[src/rtl/cdb_pkg.sv]
// Shared definitions for the common-data-bus arbiter and its round-robin picker.
// Latency: n/a (types, defaults and a helper function only).
// Backpressure: n/a.
package cdb_pkg;

    localparam int N_REQ_DEF  = 4;
    localparam int DATA_W_DEF = 32;
    localparam int TAG_W_DEF  = 4;

    // One CDB beat at the default widths, as seen by every listener.
    typedef struct packed {
        logic                  valid;
        logic [TAG_W_DEF-1:0]  tag;
        logic [DATA_W_DEF-1:0] data;
    } cdb_bus_t;

    localparam logic [TAG_W_DEF-1:0] TAG_NONE = '0;

    // Round-robin pointer width; a single requester still gets one bit.
    function automatic int ptr_w(input int n);
        return (n > 1) ? $clog2(n) : 1;
    endfunction

endpackage

[src/rtl/rr_picker.sv]
// Round-robin picker: first set bit of i_req scanning from i_ptr upward, wrapping mod N.
// Latency: purely combinational.
// Backpressure: none; the caller qualifies o_grant with its own load enable.
//
// Ports:
//   i_req   request vector, bit i = requester i
//   i_ptr   highest-priority requester index this cycle (must be < N)
//   o_grant one-hot winner, all zero when i_req == 0
//   o_idx   encoded winner index, zero when i_req == 0
//   o_any   at least one request present
module rr_picker #(
    parameter int N  = 4,
    parameter int PW = 2
) (
    input  logic [N-1:0]  i_req,
    input  logic [PW-1:0] i_ptr,
    output logic [N-1:0]  o_grant,
    output logic [PW-1:0] o_idx,
    output logic          o_any
);

    always_comb begin
        o_grant = '0;
        o_idx   = '0;
        o_any   = |i_req;
        // Scan from the farthest offset back to the pointer so the candidate
        // closest to i_ptr is the last (and therefore winning) assignment.
        for (int k = N - 1; k >= 0; k--) begin
            if (i_req[(int'(i_ptr) + k) % N]) begin
                o_grant                          = '0;
                o_grant[(int'(i_ptr) + k) % N]   = 1'b1;
                o_idx                            = PW'((int'(i_ptr) + k) % N);
            end
        end
    end

endmodule

[src/rtl/cdb_arbiter.sv]
// CDB arbiter: round-robin grant among FU results, winner registered onto the common data bus.
// Latency: granted at edge k, visible on cdbValid/cdbTag/cdbData during cycle k+1.
// Backpressure: cdbReady=0 with a valid beat held stalls the bus and withholds all grants.
//
// Ports:
//   clk, RST               clock; synchronous active-high reset
//   req/reqData/reqTag     per-FU request, result and RS tag (slice i = FU i)
//   grant                  combinational one-hot grant, result taken at this edge
//   cdbReady               listeners accept a new broadcast this cycle
//   cdbValid/cdbTag/cdbData registered broadcast
//   perfGrantCnt/perfStallCnt  saturating counters, present only when CDB_PERF_CNT_EN is defined
module cdb_arbiter
    import cdb_pkg::*;
#(
    parameter int N_REQ  = N_REQ_DEF,
    parameter int DATA_W = DATA_W_DEF,
    parameter int TAG_W  = TAG_W_DEF
) (
    input  logic                    clk,
    input  logic                    RST,
    input  logic [N_REQ-1:0]        req,
    input  logic [N_REQ*DATA_W-1:0] reqData,
    input  logic [N_REQ*TAG_W-1:0]  reqTag,
    output logic [N_REQ-1:0]        grant,
    input  logic                    cdbReady,
    output logic                    cdbValid,
    output logic [TAG_W-1:0]        cdbTag,
    output logic [DATA_W-1:0]       cdbData
`ifdef CDB_PERF_CNT_EN
    ,
    output logic [N_REQ*16-1:0]     perfGrantCnt,
    output logic [15:0]             perfStallCnt
`endif
);

    localparam int PW = ptr_w(N_REQ);

    logic              r_valid;
    logic [TAG_W-1:0]  r_tag;
    logic [DATA_W-1:0] r_data;
    logic [PW-1:0]     r_rr_ptr;

    logic              w_load_en;
    logic [N_REQ-1:0]  w_pick;
    logic [PW-1:0]     w_idx;
    logic              w_any;
    logic              w_take;
    logic [PW-1:0]     w_next_ptr;

    rr_picker #(
        .N  (N_REQ),
        .PW (PW)
    ) u_rr_picker (
        .i_req   (req),
        .i_ptr   (r_rr_ptr),
        .o_grant (w_pick),
        .o_idx   (w_idx),
        .o_any   (w_any)
    );

    // Output register may refill when empty or drained this cycle.
    assign w_load_en = !r_valid || cdbReady;
    // Reset suppresses grants so no FU believes its result was consumed.
    assign w_take    = !RST && w_load_en && w_any;
    assign grant     = w_take ? w_pick : '0;

    assign w_next_ptr = (int'(w_idx) == N_REQ - 1) ? '0 : w_idx + PW'(1);

    always_ff @(posedge clk) begin
        if (RST) begin
            r_valid  <= 1'b0;
            r_tag    <= '0;
            r_data   <= '0;
            r_rr_ptr <= '0;
        end else if (w_load_en) begin
            if (w_any) begin
                r_valid  <= 1'b1;
                r_tag    <= reqTag[int'(w_idx)*TAG_W +: TAG_W];
                r_data   <= reqData[int'(w_idx)*DATA_W +: DATA_W];
                r_rr_ptr <= w_next_ptr;
            end else begin
                // Drained with nobody waiting: bus goes idle, payload left as is.
                r_valid  <= 1'b0;
            end
        end
    end

    assign cdbValid = r_valid;
    assign cdbTag   = r_tag;
    assign cdbData  = r_data;

`ifdef CDB_PERF_CNT_EN
    logic [15:0] r_grant_cnt [N_REQ];
    logic [15:0] r_stall_cnt;

    always_ff @(posedge clk) begin
        if (RST) begin
            for (int i = 0; i < N_REQ; i++) begin
                r_grant_cnt[i] <= '0;
            end
            r_stall_cnt <= '0;
        end else begin
            for (int i = 0; i < N_REQ; i++) begin
                if (grant[i] && r_grant_cnt[i] != 16'hFFFF) begin
                    r_grant_cnt[i] <= r_grant_cnt[i] + 16'd1;
                end
            end
            if (|req && !(|grant) && r_stall_cnt != 16'hFFFF) begin
                r_stall_cnt <= r_stall_cnt + 16'd1;
            end
        end
    end

    always_comb begin
        perfGrantCnt = '0;
        for (int i = 0; i < N_REQ; i++) begin
            perfGrantCnt[i*16 +: 16] = r_grant_cnt[i];
        end
    end

    assign perfStallCnt = r_stall_cnt;
`endif

endmodule
[config.mk]
export PLATFORM = asap7
export DESIGN_NAME = cdb_arbiter
export DESIGN_NICKNAME = d
export VERILOG_FILES = /design/src/rtl/cdb_pkg.sv /design/src/rtl/rr_picker.sv /design/src/rtl/cdb_arbiter.sv
export SDC_FILE = /design/constraint.sdc
export NUM_CORES = 1
export LEC_CHECK = 0
export ABC_AREA = 1
export ABC_CLOCK_PERIOD_IN_PS = 490
export BUFFER_PORTS_ARGS = -buffer_cell BUFx2_ASAP7_75t_R
export CORE_UTILIZATION = 27
export CORNER = WC
export DETAILED_ROUTE_END_ITERATION = 8
export HOLD_SLACK_MARGIN = 8.0
export PLACE_DENSITY_LB_ADDON = 0.1
export SYNTH_ARGS = -nofsm -noshare
export SYNTH_HDL_FRONTEND = slang
export SYNTH_SLANG_ARGS = --single-unit
[constraint.sdc]
# times in ps, capacitances in fF
create_clock -name clk -period 490 [get_ports clk]
set_input_delay 24.5 -clock clk [delete_from_list [all_inputs] [get_ports clk]]
set_output_delay 24.5 -clock clk [all_outputs]
set_load 2 [all_outputs]
==> results.yml, run 1 <==
run_status:
  status: "complete, but fails checks"
  violations: "negative setup slack"
worst_setup_path:
  cp-start-kind: "flop"
  r2r-start: "r_rr_ptr[0]"
  r2r_cells: 14
  rr_endpoint: "cdbData[31]"
  cp.required_ps: 466
  r2r_slack_ps: -10
  critPathMaxFanout: 8
  end_kind: "output port"
  crit_type: "reg -> out"
  crit_arrival_ps: 484
route:
  via_per_inst: 6.237
  num_vias: 6318
  dr.pass1.iters: 3
  antenna_left: 0
  drc: 0
  wl_um: 2048
  drt_iter0_drc: 72
  wire_per_inst_um: 2.022
layout:
  drive_above_1_share_pct: 48.72
  syn_to_final_growth_pct: 54.24
  final_common_cell: "BUFx2"
  diodes: 0
  layout.nets: 1051
  final_cell_mix: "353 x BUFx2, 149 x OAI21x1, 116 x AOI21x1"
  fillers: 1225
pwr:
  power.total_w: 0.0007064
  ir_drop_mv: 2.038
  p_sw_share_pct: 45.39
  combPwrFrac_pct: 74.1
  pwr-share-seq_pct: 16.5
  power.density_nw_per_um2: 7341
  leakagePower_nw: 1171
  power.internal_w: 0.0003846
  p_sw_w: 0.0003207
  clock_power_share_pct: 9.4
yosys:
  syn-num-nets: 685
  synth_cell_types: 28
  ys_async_sr_fraction_pct: 0
  syn_inst: 534
  syn_area_um2: 62.39
  synth_ff_type: "DFFHQNx1"
  ys_warn_count: 1
  synth_seq_cells: 39
  syn_area_per_cell_um2: 0.1168
  ys_seq_area_share_pct: 18.23
floorplanning:
  initial_core_util_pct: 27.19
  core_area_um2: 229.4
  die_h_um: 17.20
  fp-row-count: 56
  ios: 192
  die_width_um: 17.20
  fp.dieArea_um2: 295.8
hold_path:
  hold_depth: 3
  min_from: "RST"
  hold_path_class: "in -> reg"
  holdPathEnd: "cdbData[17]"
cts:
  cts_tree: "done"
  path_clk_slew_ps: 40
  clock_latency_ps: 83
  cts_root_buffer: "BUFx4"
  cts.path.max_buffers: 2
  cts-buffers-inserted: 5
  htreeDepth: 2
  clkSinkCount: 39
placed_design:
  place_ws_ps: -14.89
  dp_hpwl_um: 1496
  gp_congestion: 0.5553
  io_buffers: 191
global_route:
  grt_start_max_net_pins: 40
  grt_pass1_wl_um: 3253
  grt_usage_pct: 8.536
  grt_overflow: 0
  grt_pass1_vias: 6585
timing:
  worst_pin_slew_ps: 198.9
  setup_ws_ps: -18.89
  drv_slew: 0
  tns_ps: -145.9
  slew-limit-headroom_pct: 37.84
  final_hold_viol_count: 0
  max_freq_mhz: 1965
  setup_viol: 26
  finalCriticalPeriod_ps: 508.9
  post-route-period-util_pct: 103.9
  finalClockSkew_ps: 4.222
  rsz0062_at_grt: "true"
job:
  max_cap_violations: 0
-- stage by stage --
step	area [um2]	cells	utilization, %	hold slack [ps]
4_1_cts	95.99	1011	41.84	10.57
2_1_floorplan	62.39	534	-	55.21
3_3_place_gp	79.55	834	34.67	80.95
6_report	96.23	1013	41.94	11.90
5_1_grt	96.23	1013	41.94	11.16
3_5_place_dp	79.55	834	34.67	81.30
-- flip-flops by register name, indices dropped and copies added, names as in the netlist --
| signal | count |
|---|---|
| cdbTag | 4 |
| cdbData | 32 |
| cdbValid | 1 |
| r_rr_ptr | 2 |
-- repair_timing --
action,CTS,global route
cloned,5,0
setup buffers,17,2
pin swaps,9,4
endpoints found under the setup margin,40,39
hold endpoints to repair,38,0
gates resized for setup,47,4
hold buffers,147,0
-- logic make-up (layout without fill, tap and decap cells) --
logic type             after synthesis  after routing  synth area share [%]
AND/OR/NAND/NOR                     73             73                 11.15
buffers and inverters              109            476                 14.00
XOR/XNOR                             1              1                0.2571
AO/OA/AOI/OAI                      312            312                 56.37
flip-flops                          39             39                 18.23
-- final cells by class --
cell class / instances / area (um2) / share of cell area [%]
multi-input combinational: 386 / 42.52 / 44.18
sequential: 39 / 11.37 / 11.82
clock buffer: 8 / 1.225 / 1.273
inverter: 56 / 2.595 / 2.697
timing repair buffer: 411 / 35.17 / 36.55
tap: 112 / 3.266 / 3.394
timing repair inverter: 1 / 0.08748 / 0.09091
-- worst max-delay path, cell delays in order, from the launching register on --
cell and delay, ps:
DFFHQNx1 85, BUFx6f 41, BUFx6f 30, NAND2x2 19, NOR2x2 20, NOR2x2 26, NAND2x2 17, AO21x1 41
AO21x1 34, AO21x1 39, NOR2x1 18, BUFx3 30
-- how the worst max path moves through the flow --
stage,end,cells after the start,slack (ps),startpoint
global placement,cdbData[12],13,-7,r_rr_ptr[0]
global route,grant[1],11,-43,r_rr_ptr[0]
CTS,grant[1],11,-19,r_rr_ptr[0]
floorplan,cdbData[16],12,9,r_rr_ptr[0]
detailed placement,cdbData[11],13,-15,r_rr_ptr[0]
finish,grant[1],11,-19,r_rr_ptr[0]
-- cell usage after synthesis (2+ instances only) --
| library cell | instances | area, um2 |
|---|---|---|
| BUFx6f | 17 | 2.479 |
| DFFHQNx1 | 39 | 11.37 |
| NAND2x2 | 3 | 0.4374 |
| AND2x2 | 2 | 0.1750 |
| NAND2x1 | 8 | 0.6998 |
| AOI21x1 | 116 | 13.53 |
| BUFx4f | 19 | 2.216 |
| INVx1 | 53 | 2.318 |
| BUFx2 | 14 | 1.021 |
| OAI21x1 | 149 | 17.38 |
| AND3x1 | 3 | 0.2624 |
| AO21x1 | 44 | 3.849 |
| OR3x1 | 2 | 0.1750 |
| NOR2x2 | 5 | 0.7290 |
| NOR2x1 | 47 | 4.112 |
-- power groups by stage --
stage	clock (W)	combinational [W]	sequential [W]
4_1_cts	0.0000681	0.000527	0.000117
2_1_floorplan	0	0.000362	0.000119
5_1_grt	0.0000705	0.000551	0.000118
3_5_place_dp	0	0.000449	0.000120
6_report	0.0000662	0.000524	0.000116
3_3_place_gp	0	0.000448	0.000120
-- per-layer routing --
| metal | GRT usage [%] | routed length, um | up-vias |
|---|---|---|---|
| M7 | 0 | 0 | - |
| M6 | 0 | 0 | 0 |
| M5 | 2.621 | 103 | 0 |
| M4 | 2.362 | 137 | 118 |
| M3 | 17.15 | 966 | 325 |
| M2 | 19.35 | 839 | 3327 |
| M1 | - | - | 2548 |
Note: power is estimated with default switching activity, not from simulation.
==> run 2: changes to the inputs <==
- CORE_MARGIN: unset -> 1.5
==> run 2 against run 1 <==
The run still ends with negative setup slack unresolved. Maximum frequency shrank 4.3%. Critical path depth grew 3. Sequential share of layout area down 0.11 points. Sequential power about the same. Largest power group unchanged. Clock skew shrank 0.39 ps. Cell area is 0.92% higher. Core utilization grew 1.2 points. Count of clock-buffer cells in the layout unchanged. Register-to-register slack lost 32 ps. Total power rose by 0.50%. Flip-flop and latch count unchanged. Setup slack worse by 23 ps.
==> results.yml, run 2 (synthesized netlist as in run 1, its figures left out) <==
worst_setup_path:
  end_kind: "flop"
  crit_type: "reg -> reg"
  critPathMaxFanout: 8
  cp.required_ps: 556
  cp-start-kind: "flop"
  crit_arrival_ps: 597
route:
  num_vias: 6430
  drc: 0
  wire_per_inst_um: 2.194
  wl_um: 2231
  dr.pass1.iters: 3
  antenna_left: 0
  drt_iter0_drc: 43
  via_per_inst: 6.323
timing:
  max_freq_mhz: 1881
  final_hold_viol_count: 0
  worst_pin_slew_ps: 229.6
  drv_slew: 0
  setup_ws_ps: -41.72
  setup_viol: 40
  fin_hold_ws_ps: 13.98
  slew-limit-headroom_pct: 28.25
  finalClockSkew_ps: 3.831
  rsz0062_at_grt: "true"
  tns_ps: -1212
  finalCriticalPeriod_ps: 531.7
  post-route-period-util_pct: 108.5
placed_design:
  place_area_um2: 78.19
  gp_congestion: 0.5505
  dp_hpwl_um: 1570
  place_inst: 825
  io_buffers: 191
layout:
  syn_to_final_growth_pct: 55.67
  final_cells: 1017
  diodes: 0
  drive_above_1_share_pct: 49.28
  layout.nets: 1057
  final_common_cell: "BUFx2"
  largest_reg_flops: 32
  final_cell_mix: "354 x BUFx2, 149 x OAI21x1, 116 x AOI21x1"
  finalInstanceArea_um2: 97.12
pwr:
  power.total_w: 0.0007100
  ir_drop_mv: 2.037
  p_sw_share_pct: 45.90
  clock_power_share_pct: 9.2
  p_sw_w: 0.0003259
  combPwrFrac_pct: 74.4
  pwr-share-seq_pct: 16.4
  leakagePower_nw: 1212
  power.density_nw_per_um2: 7310
  power.internal_w: 0.0003829
cts:
  path_clk_slew_ps: 41
  htreeDepth: 2
  cts-buffers-inserted: 5
  cts_tree: "done"
  cts.path.max_buffers: 2
  cts_root_buffer: "BUFx4"
  clock_latency_ps: 85
  clkSinkCount: 39
job:
  max_cap_violations: 0
run_status:
  status: "complete, but fails checks"
  violations: "negative setup slack"
hold_path:
  hold_path_class: "in -> reg"
global_route:
  grt_usage_pct: 7.745
  grt_start_max_net_pins: 39
  grt_overflow: 0
  grt_pass1_wl_um: 3270
  grt_pass1_vias: 6462
floorplanning:
  die_width_um: 18.20
  fp-row-count: 55
  core_area_um2: 225.3
  die_h_um: 18.20
  initial_core_util_pct: 27.69
  ios: 192
  fp.dieArea_um2: 331.2
run 2: changes by cell type in the layout (fill, tap and decap cells not counted), moves of 2 or more:
| cell | previous run | this run |
|---|---|---|
| BUFx3 | 9 | 20 |
| BUFx4f | 2 | 5 |
| BUFx12f | 11 | 18 |
| INVx4 | 2 | 0 |
| BUFx6f | 34 | 19 |
run 2: power by group through the flow:
stage	logic (W)	registers, W	clock network, W
floorplan	0.000362	0.000119	0
global placement	0.000431	0.000120	0
detailed placement	0.000433	0.000120	0
CTS	0.000478	0.000117	0.0000666
global route	0.000555	0.000118	0.0000696
finish	0.000528	0.000117	0.0000651
run 2: path summary, 6_finish.rpt:
check                                  from           to  slack [ps]  depth (start not counted)
worst max-delay path            r_rr_ptr[0]   cdbData[8]         -42                         14
worst min-delay path            reqData[13]  cdbData[13]          14                          6
worst min register to register  cdbData[21]  cdbData[21]          98                          2
worst max register to register  r_rr_ptr[0]   cdbData[8]         -42                         14
run 2: per-layer routing:
metal | routed length (um) | track usage [%] | vias to the layer above
M7 | 0 | 0 | -
M6 | 0 | 0 | 0
M5 | 145 | 3.070 | 0
M4 | 169 | 2.384 | 110
M3 | 1025 | 14.90 | 349
M2 | 891 | 17.43 | 3411
M1 | - | - | 2560
run 2: critical path, stage by stage, from the launching register on:
cell,delay (ps)
DFFHQNx1,91
BUFx6f,45
BUFx4f,32
XOR2x2,52
OAI21x1,22
NAND2x2,24
OAI21x1,27
NOR2x1,29
BUFx3,33
BUFx6f,32
BUFx6f,37
OAI21x1,18
AOI21x1,21
NOR2x1,26
AOI21x1,19
run 2: stage by stage:
| stage | setup WS [ps] | util, % |
|---|---|---|
| after global routing | -67.65 | 43.10 |
| after CTS | -40.01 | 41.26 |
| after detailed placement | -26.73 | 34.70 |
| after global placement | -16.01 | 34.70 |
| after floorplan | 8.999 | - |
| final | -41.72 | 43.10 |
run 2: timing repair:
item,CTS,global route
setup endpoints to repair,40,41
setup buffers,11,13
gates cloned,3,10
gates resized for setup,45,44
pin swaps,12,30
hold buffers,147,0
endpoints found under the hold margin,38,0
run 2: cell type report:
cell class | instances | area [um2]
fillers | 1171 | 128.2
multi-input cells | 386 | 42.52
repair buffers | 418 | 36.22
flip-flops and latches | 39 | 11.37
well taps | 110 | 3.208
inverters | 56 | 2.624
clock buffers | 8 | 1.181
==> run 3: changes to the inputs <==
- CELL_PAD_IN_SITES_DETAIL_PLACEMENT: unset -> 1
- CELL_PAD_IN_SITES_GLOBAL_PLACEMENT: unset -> 1
- CORE_UTILIZATION: 27 -> 34
==> run 3 against run 2 <==
Flip-flop and latch count unchanged. Count of clock-buffer cells in the layout is 1 lower. Routed wire length grew 7.4%. Largest cell class unchanged. Sequential share of layout area is 0.28 points higher. Setup slack better by 16 ps. Global-route usage is 2.6 points higher. Critical path type is now reg -> out. Sequential power barely moved. Critical path depth fell by 3. Combinational power hardly changed. The flow still finishes with violations (negative setup slack). Final cell count is 3.2% lower. Total power fell by 2.0%.
==> results.yml, run 3 (synthesized netlist as in run 1, its figures left out) <==
run_status:
  status: "complete, but fails checks"
  violations: "negative setup slack"
timing:
  finalCriticalPeriod_ps: 515.9
  post-route-period-util_pct: 105.3
  final_hold_viol_count: 0
  setup_viol: 38
  rsz0062_at_grt: "true"
  setup_ws_ps: -25.87
  max_freq_mhz: 1938
  finalClockSkew_ps: 5.724
  slew-limit-headroom_pct: 28.67
  worst_pin_slew_ps: 228.3
  tns_ps: -566.5
  drv_slew: 0
floorplanning:
  ios: 192
  die_h_um: 16.55
  fp-row-count: 49
  fp.dieArea_um2: 273.7
  die_width_um: 16.55
  initial_core_util_pct: 34.93
  core_area_um2: 178.6
route:
  antenna_left: 0
  num_vias: 6501
  wire_per_inst_um: 2.436
  wl_um: 2397
  drc: 0
  dr.pass1.iters: 4
  drt_iter0_drc: 53
  via_per_inst: 6.607
worst_setup_path:
  cp.required_ps: 466
  cp-start-kind: "flop"
  r2r_cells: 13
  r2r_slack_ps: -23
  path_common_cell: "AO21x1"
  cp.depth: 11
  crit_arrival_ps: 491
  critPathMaxFanout: 5
  cp_cell_sequence: "BUFx6f, BUFx6f, NAND2x2, AOI21x1, NOR2x1, INVx1, AO21x1, AO21x1, AO21x1, NOR2x1, BUFx3"
  cpPeakStageDelay_ps: 93
  end_kind: "output port"
  cp_num_buf_inv: 4
  crit_family: "compound AO/OA/AOI/OAI gates"
  slowest_stage: "DFFHQNx1"
  crit_type: "reg -> out"
  r2r-start: "r_rr_ptr[0]"
  rr_endpoint: "cdbData[11]"
cts:
  cts_tree: "done"
  cts_root_buffer: "BUFx4"
  clkSinkCount: 39
  path_clk_slew_ps: 40
  cts.path.max_buffers: 2
  htreeDepth: 2
  cts-buffers-inserted: 5
  clock_latency_ps: 85
layout:
  drive_above_1_share_pct: 48.19
  diodes: 0
  final_cells: 984
  fillers: 1422
  final_common_cell: "BUFx2"
  largest_reg_flops: 32
  multi_input_comb_area_um2: 42.57
  final_cell_mix: "349 x BUFx2, 149 x OAI21x1, 116 x AOI21x1"
  regArea_um2: 11.37
  layout.nets: 1036
  syn_to_final_growth_pct: 52.00
global_route:
  grt_usage_pct: 10.31
  grt_start_max_net_pins: 39
  grt_pass1_vias: 6536
  grt_pass1_wl_um: 3629
  grt_overflow: 0
pwr:
  power.density_nw_per_um2: 7339
  ir_drop_mv: 2.167
  power.total_w: 0.0006960
  leakagePower_nw: 1156
hold_path:
  hold_path_class: "in -> reg"
  holdPathEnd: "cdbData[15]"
  hold_depth: 6
  min_from: "reqData[79]"
placed_design:
  dp_hpwl_um: 1540
  io_buffers: 191
  place_inst: 798
  gp_congestion: 0.5394
job:
  max_cap_violations: 0
[run 3: worst register-to-register path, stage by stage, from the launching register on]
cell and delay [ps]:
DFFHQNx1 93, BUFx6f 41, BUFx3 36, NOR2x2 25, NOR2x1 26, BUFx2 35, OAI21x1 17, INVx1 16
OAI21x1 47, INVx5 42, BUFx12f 43, AOI21x1 31, NOR2x1 22, AOI21x1 19
[run 3: area by class of cell]
| class | instances | area share (%) |
|---|---|---|
| Sequential cell | 39 | 11.99 |
| Clock inverter | 1 | 0.07688 |
| Multi-Input combinational cell | 386 | 44.90 |
| Timing Repair Buffer | 397 | 36.39 |
| Inverter | 56 | 2.752 |
| Tap cell | 98 | 3.014 |
| Clock buffer | 7 | 0.8764 |
[run 3: metrics by stage]
step           hold WS [ps]  setup slack [ps]  utilization [%]  area (um2)
6_report              14.64            -25.87            53.09       94.83
4_1_cts               11.54            -28.46            51.82       92.55
5_1_grt               12.15            -47.72            53.09       94.83
2_1_floorplan         55.21             8.999                -       62.39
3_5_place_dp          80.63            -14.68            42.65       76.18
3_3_place_gp          80.71            -5.203            42.65       76.18
[run 3: report_power, final]
group	total (W)	switching, W	internal, W
sequential	0.000117	0.0000100	0.000107
combinational	0.000526	0.000289	0.000237
clock	0.0000529	0.0000282	0.0000247
total	0.000696	0.000327	0.000368
[run 3: timing repair]
item	in CTS	in global routing
endpoints found under the setup margin	40	40
setup buffers	12	4
hold endpoints to repair	37	0
gates cloned	11	6
hold buffers	146	0
pin swaps	9	14
resized for setup	68	30
[run 3: worst max path at each step]
stage	slack [ps]	startpoint	to
after floorplan	9	r_rr_ptr[0]	cdbData[16]
after global placement	-5	r_rr_ptr[0]	cdbData[23]
after detailed placement	-15	r_rr_ptr[0]	cdbData[19]
after CTS	-28	r_rr_ptr[0]	grant[1]
after global routing	-48	r_rr_ptr[0]	grant[1]
final	-26	r_rr_ptr[0]	grant[1]
[run 3: routing by layer]
layer	share of wire, %	wire, um	global-route usage [%]
M2	37	877	21.40
M4	8.6	205	3.461
M5	6.8	163	4.301
M3	48	1151	20.87
M6	0	0	0
M7	0	0	0
